===== config.mk =====
export PLATFORM = asap7
export DESIGN_NAME = tempo_divider
export DESIGN_NICKNAME = d
export VERILOG_FILES = /design/src/rtl/tempo_divider.sv
export SDC_FILE = /design/constraint.sdc
export NUM_CORES = 1
export LEC_CHECK = 0
export BUFFER_PORTS_ARGS = -buffer_cell BUFx2_ASAP7_75t_R
export CAP_MARGIN = 30
export CORE_ASPECT_RATIO = 1.5
export CORE_UTILIZATION = 54
export CORNER = TC
export DETAILED_ROUTE_END_ITERATION = 6
export PLACE_DENSITY = 0.78
export SYNTH_ARGS = -nofsm -noshare
export SYNTH_HDL_FRONTEND = slang
export SYNTH_SLANG_ARGS = --single-unit

===== constraint.sdc =====
# times in ps, capacitances in fF
create_clock -name clk -period 345 [get_ports clk]
set_clock_uncertainty 20 [all_clocks]
set_input_delay 69 -clock clk [delete_from_list [all_inputs] [get_ports clk]]
set_output_delay 69 -clock clk [all_outputs]
set_load 3 [all_outputs]

===== src/rtl/tempo_divider.sv =====
// rtl/tempo_divider.sv - debounced up/down tempo level selector with beat strobe generator
//
// Ports:
//   clk           system clock, all logic on the rising edge
//   reset         synchronous active-high reset
//   key_up        raw pushbutton, active-high, requests a faster tempo
//   key_down      raw pushbutton, active-high, requests a slower tempo
//   enable        beat counter runs while high, holds while low
//   sel_valid     (TEMPO_SEL_EN only) load sel_level as the new level
//   sel_level     (TEMPO_SEL_EN only) requested level, clamped to LEVELS-1
//   level         current tempo level
//   period        current beat period in cycles (BASE_PERIOD >> level)
//   beat          one-cycle strobe, once per period
//   level_changed one-cycle strobe, coincident with a level update
//
// Optional feature macro: TEMPO_SEL_EN (direct level select port).

module tempo_divider #(
    parameter int CNT_W           = 28,
    parameter int LEVELS          = 4,
    parameter int LEVEL_W         = 2,
    parameter int BASE_PERIOD     = 40000000,
    parameter int DEBOUNCE_CYCLES = 250000,
    parameter int DB_W            = 18,
    parameter int WRAP            = 1,
    parameter int RESET_LEVEL     = 0
) (
    input  logic               clk,
    input  logic               reset,
    input  logic               key_up,
    input  logic               key_down,
    input  logic               enable,
`ifdef TEMPO_SEL_EN
    input  logic               sel_valid,
    input  logic [LEVEL_W-1:0] sel_level,
`endif
    output logic [LEVEL_W-1:0] level,
    output logic [CNT_W-1:0]   period,
    output logic               beat,
    output logic               level_changed
);

    localparam logic [CNT_W-1:0]   BASE_P    = CNT_W'(BASE_PERIOD);
    localparam logic [LEVEL_W-1:0] LVL_MAX   = LEVEL_W'(LEVELS - 1);
    localparam logic [LEVEL_W-1:0] LVL_RESET = LEVEL_W'(RESET_LEVEL);
    localparam logic [DB_W-1:0]    DB_LAST   = DB_W'(DEBOUNCE_CYCLES - 1);

    // Bit 0 carries the up key, bit 1 the down key.
    logic [1:0]         key_raw;
    logic [1:0]         s1_q;
    logic [1:0]         s2_q;
    logic [1:0]         db_q;
    logic [1:0]         db_prev_q;
    logic [1:0]         press;
    logic [DB_W-1:0]    db_cnt_q [2];

    logic [LEVEL_W-1:0] level_q;
    logic [LEVEL_W-1:0] level_d;
    logic [LEVEL_W-1:0] step_lvl;
    logic               level_changed_q;
    logic               level_changed_d;
    logic               restart;
    logic [CNT_W-1:0]   cnt_q;
    logic [CNT_W-1:0]   cnt_d;
    logic               beat_q;
    logic               beat_d;
`ifdef TEMPO_SEL_EN
    logic [LEVEL_W-1:0] sel_clamped;
`endif

    assign key_raw = {key_down, key_up};

    // Synchroniser and debouncer. The counter only runs while the synchronised
    // input disagrees with the accepted state, so any glitch shorter than
    // DEBOUNCE_CYCLES clears it before it can commit.
    always_ff @(posedge clk) begin
        if (reset) begin
            s1_q      <= '0;
            s2_q      <= '0;
            db_q      <= '0;
            db_prev_q <= '0;
            for (int k = 0; k < 2; k++) begin
                db_cnt_q[k] <= '0;
            end
        end else begin
            s1_q      <= key_raw;
            s2_q      <= s1_q;
            db_prev_q <= db_q;
            for (int k = 0; k < 2; k++) begin
                if (s2_q[k] == db_q[k]) begin
                    db_cnt_q[k] <= '0;
                end else if (db_cnt_q[k] == DB_LAST) begin
                    db_q[k]     <= s2_q[k];
                    db_cnt_q[k] <= '0;
                end else begin
                    db_cnt_q[k] <= db_cnt_q[k] + DB_W'(1);
                end
            end
        end
    end

    // Rising edge of the debounced state: a held key yields a single step.
    assign press  = db_q & ~db_prev_q;
    assign period = BASE_P >> level_q;

    always_comb begin
        step_lvl        = level_q;
        level_d         = level_q;
        level_changed_d = 1'b0;
        restart         = 1'b0;
        cnt_d           = cnt_q;
        beat_d          = 1'b0;

        // Simultaneous up and down presses (2'b11) fall to default and cancel.
        case (press)
            2'b01: begin
                if (level_q == LVL_MAX) begin
                    step_lvl = (WRAP != 0) ? '0 : level_q;
                end else begin
                    step_lvl = level_q + LEVEL_W'(1);
                end
            end
            2'b10: begin
                if (level_q == '0) begin
                    step_lvl = (WRAP != 0) ? LVL_MAX : level_q;
                end else begin
                    step_lvl = level_q - LEVEL_W'(1);
                end
            end
            default: step_lvl = level_q;
        endcase
        level_d = step_lvl;

`ifdef TEMPO_SEL_EN
        sel_clamped = sel_level;
        if (int'(sel_level) > LEVELS - 1) begin
            sel_clamped = LVL_MAX;
        end
        // A direct select overrides any key step and always restarts the
        // beat count, even when it reloads the current level.
        if (sel_valid) begin
            level_d = sel_clamped;
            restart = 1'b1;
        end
`endif

        // Saturated presses leave the level alone and therefore do not pulse.
        level_changed_d = (level_d != level_q);
        if (level_changed_d) begin
            restart = 1'b1;
        end

        // Restart wins over the terminal count so the first beat after a
        // change lands exactly one new period later.
        if (restart) begin
            cnt_d = '0;
        end else if (enable) begin
            if (cnt_q == period - CNT_W'(1)) begin
                cnt_d  = '0;
                beat_d = 1'b1;
            end else begin
                cnt_d = cnt_q + CNT_W'(1);
            end
        end
    end

    always_ff @(posedge clk) begin
        if (reset) begin
            level_q         <= LVL_RESET;
            level_changed_q <= 1'b0;
            cnt_q           <= '0;
            beat_q          <= 1'b0;
        end else begin
            level_q         <= level_d;
            level_changed_q <= level_changed_d;
            cnt_q           <= cnt_d;
            beat_q          <= beat_d;
        end
    end

    assign level         = level_q;
    assign level_changed = level_changed_q;
    assign beat          = beat_q;

endmodule


* After elaboration in Yosys (flattened, before gate mapping) *
Memories as Yosys holds them, arrays and structs flattened.
Index checks and enable logic that the tools add are counted.

operators by class
  shift operators = 1
  bitwise operators = 11
  equal/unequal tests = 9
  muxes and demuxes = 36
  reduce and logical (&&, ||, !) cells = 5
  $add $sub $neg = 6

operators by type and width
  kind                                                                   number
  18-bit 2-to-1 mux                                                      6
  18-bit by 1-bit adder with 18-bit output (second input constant)       2
  18-bit == test (second input constant)                                 2
  28-bit by 1-bit adder with 28-bit output (second input constant)       1
  28-bit == test                                                         1
  28-bit 2-to-1 mux                                                      1
  26-bit by 2-bit right shift with 28-bit output (first input constant)  1
  28-bit by 1-bit subtractor with 28-bit output (second input constant)  1
  1-bit 2-to-1 mux                                                       26
  1-bit bitwise OR                                                       6
  2-bit == test (second input constant)                                  2
  2-bit 2-to-1 mux                                                       2
  2-bit one-hot mux with 2 select lines                                  1
  2-bit AND reduction                                                    2
  1-bit inverter                                                         3
  3-bit OR reduction                                                     1
  2-bit by 1-bit adder with 2-bit output (second input constant)         1
  2-bit bitwise AND                                                      1
  1-bit == test                                                          2
  2-bit by 1-bit == test with 1-bit output (second input constant)       1
  2-bit zero test                                                        1
  2-bit != test                                                          1
  2-bit inverter                                                         1
  2-bit OR reduction                                                     1
  2-bit by 1-bit subtractor with 2-bit output (second input constant)    1

word-level totals
  memory bits (writable) = 36
  memories kept = 1
  input port bits = 5
  output and inout bits = 32
  bits in registers = 40
  logic and storage cells = 78

memory list
  name      depth  bits a word  read ports  clocked after Yosys merged registers in  write ports  RTL line  text
  db_cnt_q  2      18           2           0                                        2            55        logic [DB_W-1:0] db_cnt_q [2];

* Logic depth before layout (Yosys ltp) *
Gate-level depths: netlist of the first run.

  depth after elaboration = 7
  depth in mapped cells = 9
  mapped depth without buffers = 7

* Least setup slack after synthesis of the first run *
No wires, ideal clock.

  path type = reg-to-reg
  start = reg cnt_q[3]
  end = reg cnt_q[26]
  path buffers = 1
  data arrival time = 315.0 ps
  clock period less this slack = 352.2 ps
  data required time = 307.9 ps
  library setup time = 17.1 ps
  path slack = -7.2 ps
  stages on the path, launching flop included = 8
  cells stage by stage = DFFHQNx1 -> OR3x1 -> OR4x1 -> OR3x1 -> BUFx3 -> OR4x1 -> XOR2x2 -> AND2x2

on the way
  cells in the longest elaborated chain, start to end = 2
  elaborated cells between the ends (all ways) = 3
  classes of those cells = 1 x add/sub; 1 x eq/ne; 1 x mux

RTL lines
  what                                                                        RTL line  text
  start, declared                                                             63        logic [CNT_W-1:0] cnt_q;
  start signal, assigned                                                      176       cnt_q <= cnt_d;
  28-bit by 1-bit adder with 28-bit output or 28-bit == test (tied branches)  162, 158
  28-bit 2-to-1 mux (*)                                                       158       if (cnt_q == period - CNT_W'(1)) begin

Mark *: on every way between the ends. The rest lies on a longest branch, timed or not.
A chain may end at the register's enable or synchronous reset.

* Worst setup path in the final report of the first run *
  start = reg level_q[1] (netlist: level[1])
  end = reg cnt_q[10]

on the way
  cells in the longest elaborated chain, start to end = 6
  elaborated cells between the ends (all ways) = 14
  classes of those cells = 3 x add/sub; 3 x eq/ne; 1 x shift; 5 x mux; 2 x reduce/logical

RTL lines
  what                                                                                                   RTL line  text
  start, declared                                                                                        57        logic [LEVEL_W-1:0] level_q;
  start signal, assigned                                                                                 174       level_q <= level_d;
  parallel branches: the longest is 6 deep, another holds 28-bit by 1-bit subtractor with 28-bit output  n/a

Parallel ways; which one is timed is not known.

==> metrics.cfg, run 1 <==
[status]
status=complete, no violations

[pwr]
leakage_nw=67.58
total_power_w=0.0004856
ir_drop_mv=2.949
power_density_nw_per_um2=7534

[die]
core_um2=99.07
ios=37
fp.dieW_um=10.20
start_util_pct=55.00
design.die.area_um2=145.9
die_y_um=14.30
rows=45

[cts]
clock-sinks=76
cts_made_buffers=9
cts.clk_slew.worst_paths_ps=25
cts_tree=done
h-tree-depth=3
clock_path_buffers=2
insertion_delay_ps=64
root_buffer=BUFx4

[setup_path]
end_kind=flip-flop
endpoint=cnt_q[10]
r2r_cells=7
startpoint=level[1]
r2r_setup_slack_ps=3
crit_path_max_fanout=10
critPathKind=flip-flop to flip-flop
critPathArrivalTime_ps=382
r2r_start=level[1]
required_ps=385
start_kind=flip-flop
r2r-end=cnt_q[10]

[route]
drt-total-wl_um=938
wire_per_inst_um=1.601
wl_m3_um=504
ant_nets=0
drt_iter0_markers=60
wl_m4_um=79
drc=0
first_pass_iters=4
vias=3817
m2Wirelength_um=325
viasPerCell=6.514

[sta]
finalCriticalPeriod_ps=342.0
finalMaxSlewViolations=0
whs_ps=4.812
rsz0062_at_grt=true
timing.final.crit_share_pct=99.12
fmax_mhz=2924
setup_violations=0
finalHoldViolations=0
slew-limit-headroom_pct=80.17
tightestPinTransition_ps=63.44

[grt]
gr-total-overflow=0
grt_pass1_vias=3502
grt_pass1_wl_mm=1.519
m4_usage_pct=2.442
grt_max_degree=21
use_m2_pct=16.36
busiest_layer=M3
grt_util_m3_pct=16.81
grt_usage_pct=7.977

[layout]
final_util_pct=65.06
final_nets=496
area_growth_pct=18.30
layout_commonest_cell=DFFHQNx1
n_antenna_cell=0
final_cells=586
design_area_um2=64.46
layout.cells.most_common_list=DFFHQNx1, BUFx3, AND3x1
drive_gt1_share_pct=39.72
n_fill_cell=525

[logic_synthesis]
synth_area_um2=54.49
synth_seq_area_share_pct=40.67
ys_ff_latch=76
yosysWarningCount=1
syn_area_per_cell_um2=0.1294
synth_cell_types=30
synthCells=421

[job]
drv_cap=0

[placed_design]
gp_congestion=0.6077
port_buffers=28
hpwl_um=703
place_inst=565
dpl_cell_area_um2=61.64

[min_path]
hold_class=primary input to flip-flop
min-delay-start=reset

-- area by class of cell --
cell class | instances | area (µm²) | share of cell area (%)
multi-input combinational | 280 | 28.74 | 44.58
sequential | 76 | 22.18 | 34.40
timing repair buffer | 83 | 6.838 | 10.61
tap | 90 | 2.624 | 4.071
clock buffer | 13 | 1.968 | 3.054
inverter | 33 | 1.516 | 2.352
tie | 8 | 0.3499 | 0.5429
clock inverter | 3 | 0.2479 | 0.3845
-- through the flow --
stage	setup TNS, ps	setup WS [ps]
after floorplan	-68.20	-4.030
after global placement	0	7.871
after detailed placement	0	4.544
after CTS	0	0.1612
after global routing	-5.639	-4.900
final	0	3.042
-- flip-flops by register name, summed over array words and instances, names as in the netlist --
name and cells:
s1_q 2, cnt_q 28, s2_q 2, beat 1, db_prev_q 2, level_changed 1
db_q 2, level 2, db_cnt_q 36
-- layer usage --
metal	up-vias	share of wire, %
M3	168	54
M2	2073	35
M5	0	2.9
M7	-	0
M1	1550	-
M4	26	8.4
M6	0	0
-- cells by family (layout without fill, tap and decap cells) --
group                  count (synthesis)  in the layout  share of synthesized area, %
AO/OA/AOI/OAI                         37             38                         8.162
flip-flops                            76             76                         40.67
buffers and inverters                 65            132                         7.225
other                                  1              8                       0.08028
AND/OR/NAND/NOR                      214            214                         35.62
XOR/XNOR                              28             28                         8.242
-- power by group --
| group | switching [W] | total, W | internal (W) |
|---|---|---|---|
| clock network | 0.0000945 | 0.000210 | 0.000116 |
| registers | 0.000000930 | 0.000261 | 0.000261 |
| logic | 0.00000792 | 0.0000137 | 0.00000570 |
-- synthesized netlist by cell type --
cell,n,share of area (%)
AO21x1,4,0.64
OR4x1,26,4.9
AND4x1,6,1.1
INVx4,1,0.16
NOR3x1,1,0.29
BUFx3,3,0.48
TIELOx1,1,0.080
AOI21x1,1,0.21
OA31x2,1,0.40
BUFx2,28,3.7
XNOR2x2,12,3.5
AOI211x1,1,0.32
AND5x1,1,0.21
OR2x2,17,2.7
OR5x1,4,0.86
NOR2x1,10,1.6
NAND2x1,36,5.8
OAI21x1,11,2.4
XOR2x2,16,4.7
AO221x1,2,0.54
OA21x2,6,1.1
AOI221x1,1,0.37
OR3x1,33,5.3
DFFHQNx1,76,41
AO22x1,2,0.48
AND2x2,33,5.3
AND3x1,47,7.5
BUFx6f,1,0.27
OA211x2,8,1.7
INVx1,32,2.6
-- repair_timing --
action,in CTS,in global routing
pin swaps,0,1
cloned,0,1
hold buffers,0,2
setup buffers,0,2
endpoints found under the hold margin,0,2
resized for setup,2,2
endpoints found under the setup margin,5,28
-- critical path, cell delays in order, from the launching register on --
cell and delay (ps):
DFFHQNx2 77, XOR2x2 45, BUFx3 23, OR3x1 28, AND3x1 16, OR4x1 51, OA31x2 48, AND2x4 28
-- worst min path at each step --
stage | to | cells past startpoint | slack (ps)
floorplan | s2_q[0] | 1 | 29
global placement | s2_q[0] | 1 | 29
detailed placement | s2_q[1] | 1 | 30
CTS | s1_q[0] | 2 | 0.1
global route | db_prev_q[0] | 2 | 4
finish | s2_q[0] | 2 | 5
Power figures use the tool's default switching activity.
==> run 2: changes to the inputs <==
--- a/config.mk
+++ b/config.mk
@@ -5,11 +5,13 @@
 export SDC_FILE = /design/constraint.sdc
 export NUM_CORES = 1
 export LEC_CHECK = 0
+export ABC_AREA = 1
 export BUFFER_PORTS_ARGS = -buffer_cell BUFx2_ASAP7_75t_R
 export CAP_MARGIN = 30
-export CORE_ASPECT_RATIO = 1.5
-export CORE_UTILIZATION = 54
+export CORE_ASPECT_RATIO = 0.75
+export CORE_UTILIZATION = 55
 export CORNER = TC
+export CTS_BUF_LIST = BUFx16f_ASAP7_75t_R
 export DETAILED_ROUTE_END_ITERATION = 6
 export PLACE_DENSITY = 0.78
 export SYNTH_ARGS = -nofsm -noshare
==> run 2 against run 1 <==
Maximum frequency up 1.4%. Power is 25% higher. Die area rose by 20%. Wire length is 24% higher. Utilization decreased by 2.8 points. Sequential share of layout area fell by 5.2 points. Register-to-register slack better by 9 ps. Worst setup slack improved by 4.8 ps. Global-route usage grew 0.55 points. Critical endpoint is now period[22]. Highest routed layer unchanged.
==> metrics.cfg, run 2 <==
[cts]
clock_path_buffers=2  ; unchanged
cts_made_buffers=9  ; unchanged
h-tree-depth=3  ; unchanged
holdBufCountCts=0  ; unchanged
cts_tree=done  ; unchanged
clock-sinks=76  ; unchanged
insertion_delay_ps=48  ; was 64 ps
root_buffer=BUFx16f  ; was BUFx4
cts.clk_slew.worst_paths_ps=11  ; was 25 ps

[setup_path]
start_kind=flip-flop  ; unchanged
required_ps=256  ; was 385 ps
critPathArrivalTime_ps=248  ; was 382 ps
end_kind=output pin  ; was flip-flop
critPathKind=flip-flop to output pin  ; was flip-flop to flip-flop
crit_path_max_fanout=8  ; was 10

[sta]
finalCriticalPeriod_ps=337.1  ; was 342.0 ps
timing.final.crit_share_pct=97.72  ; was 99.12%
whs_ps=22.98  ; was 4.812 ps
slew-limit-headroom_pct=75.33  ; was 80.17%
setup_violations=0  ; unchanged
fin_tns_setup_ps=0  ; unchanged
finalMaxSlewViolations=0  ; unchanged
finalHoldViolations=0  ; unchanged
rsz0062_at_grt=false  ; was true
tightestPinTransition_ps=78.96  ; was 63.44 ps
fmax_mhz=2966  ; was 2924 MHz

[layout]
n_antenna_cell=0  ; unchanged
multi_input_area_um2=40.49  ; was 28.74 µm²
regArea_um2=22.18  ; unchanged
top_register=db_cnt_q  ; unchanged
n_fill_cell=611  ; was 525
largestRegisters=db_cnt_q (36), cnt_q (28)  ; unchanged
drive_gt1_share_pct=26.29  ; was 39.72%
final_cells=671  ; was 586
final_nets=601  ; was 496
layout_commonest_cell=NOR2x1  ; was DFFHQNx1
largest_reg_flops=36  ; unchanged
area_growth_pct=10.02  ; was 18.30%
layout.cells.most_common_list=NOR2x1, DFFHQNx1, INVx1, NAND2x1, AND3x1  ; was DFFHQNx1, BUFx3, AND3x1

[logic_synthesis]
syn_area_per_cell_um2=0.1219  ; was 0.1294 µm²
synth_cell_types=34  ; was 30
synthTopCellsByCount=NOR2x1, DFFHQNx1, NAND2x1, INVx1, AND3x1  ; was DFFHQNx1, AND3x1, NAND2x1, AND2x2, OR3x1
ys_ff_latch=76  ; unchanged
synth_area_leader_cell=DFFHQNx1  ; unchanged
synthCells=566  ; was 421
synth_seq_area_share_pct=32.11  ; was 40.67%
synth_area_um2=69.01  ; was 54.49 µm²
yosysMostFrequentCell=NOR2x1  ; was DFFHQNx1
synth_area_leaders=DFFHQNx1, NOR2x1, NAND2x1  ; was DFFHQNx1, AND3x1, NAND2x1
netlist.area_leader.share_pct=32.11  ; was 40.67%
synth_async_sr_flop_share_pct=0  ; unchanged
synth-main-ff-cell=DFFHQNx1  ; unchanged
yosysWarningCount=1  ; unchanged

[die]
rows=35  ; was 45
die_y_um=11.70  ; was 14.30 µm
start_util_pct=56.58  ; was 55.00%
fp.dieW_um=14.93  ; was 10.20 µm
ios=37  ; unchanged
design.die.area_um2=174.7  ; was 145.9 µm²
core_um2=122.0  ; was 99.07 µm²

[grt]
grt_max_degree=16  ; was 21
grt_pass1_vias=4191  ; was 3502
grt_pass1_wl_mm=1.940  ; was 1.519 mm
grt_usage_pct=8.522  ; was 7.977%
gr-total-overflow=0  ; unchanged

[pwr]
leakage_nw=72.15  ; was 67.58 nW
power_density_nw_per_um2=7987  ; was 7534 nW/µm²
ir_drop_mv=2.967  ; was 2.949 mV

[route]
wl_m3_um=534  ; was 504 µm
drt-total-wl_mm=1.162  ; was 938 µm
drt_iter0_markers=80  ; was 60
first_pass_iters=3  ; was 4
viasPerCell=6.627  ; was 6.514
ant_nets=0  ; unchanged
vias=4447  ; was 3817
wire_per_inst_um=1.732  ; was 1.601 µm
drc=0  ; unchanged
m2Wirelength_um=506  ; was 325 µm
wl_m4_um=104  ; was 79 µm

[job]
drv_cap=0  ; unchanged

[status]
status=complete, no violations  ; unchanged

[placed_design]
gp_congestion=0.6056  ; was 0.6077
hpwl_um=897.3  ; was 703 µm
port_buffers=28  ; unchanged
place_inst=655  ; was 565

[min_path]
hold_class=primary input to flip-flop  ; unchanged

## run 2: cell count changes after synthesis, moves of 13 or more
cell,change
INVx1,+37
NAND2x1,+34
NOR2x1,+72
OR2x2,-13
OR3x1,-22
NOR2x2,+14
OR4x1,-19
## run 2: cell families after synthesis
family                    synth area share, %
AOI/OAI and AO/OA                       9.254
xor gates and xnor gates                7.691
buffers and inverters                   9.149
DFF                                     32.11
other                                 0.06338
and+or+nand+nor                         41.73
## run 2: what timing repair did
action,in CTS,in global routing
setup buffers,1,0
setup endpoints to repair,4,13
resized for setup,2,4
endpoints found under the hold margin,0,0
## run 2: per-stage QoR
| stage | area [µm²] | setup WS [ps] | utilization [%] | power [W] |
|---|---|---|---|---|
| detailed placement | 72.11 | 4.780 | 59.13 | 0.0002884 |
| finish | 75.92 | 7.864 | 62.25 | 0.0006064 |
| global placement | 72.11 | 10.42 | 59.13 | 0.0002882 |
| CTS | 75.92 | 0.2245 | 62.25 | 0.0006097 |
| floorplan | 69.52 | 1.386 | - | 0.0002880 |
| global route | 75.92 | 1.620 | 62.25 | 0.0006196 |
## run 2: metal layers
metal / GRT usage [%] / part of all wire (%)
M2: 20.97 / 44
M3: 16.11 / 46
M4: 2.795 / 9.0
M5: 1.631 / 1.4
M6: 0 / 0
M7: 0 / 0
## run 2: layout make-up
cell class	instances	share of cell area, %
clock inverters	6	0.5954
clock buffers	10	4.225
tie cells	8	0.4609
flip-flops and latches	76	29.21
well taps	70	2.689
multi-input cells	384	53.33
repair buffers	45	4.916
inverters	72	4.571
## run 2: critical path: stages, from the launching register on
cell and delay, ps:
DFFHQNx2 60, BUFx4f 30, XOR2x2 55, INVx2 23, BUFx2 30
## run 2: power breakdown
group          internal (W)  leakage (nW)  total [W]  switching (W)
Combinational    0.00000487          49.8  0.0000160      0.0000111
Clock              0.000205          5.60   0.000324       0.000119
Sequential         0.000265          16.7   0.000266     0.00000117
Total              0.000475          72.2   0.000606       0.000131
## run 2: final timing paths
kind | startpoint | slack, ps | depth (start not counted) | end
max reg2reg | level[1] | 12 | 11 | cnt_q[8]
max | level[1] | 8 | 4 | period[22]
min reg2reg | s1_q[1] | 28 | 1 | s2_q[1]
min | key_down | 23 | 2 | s1_q[1]
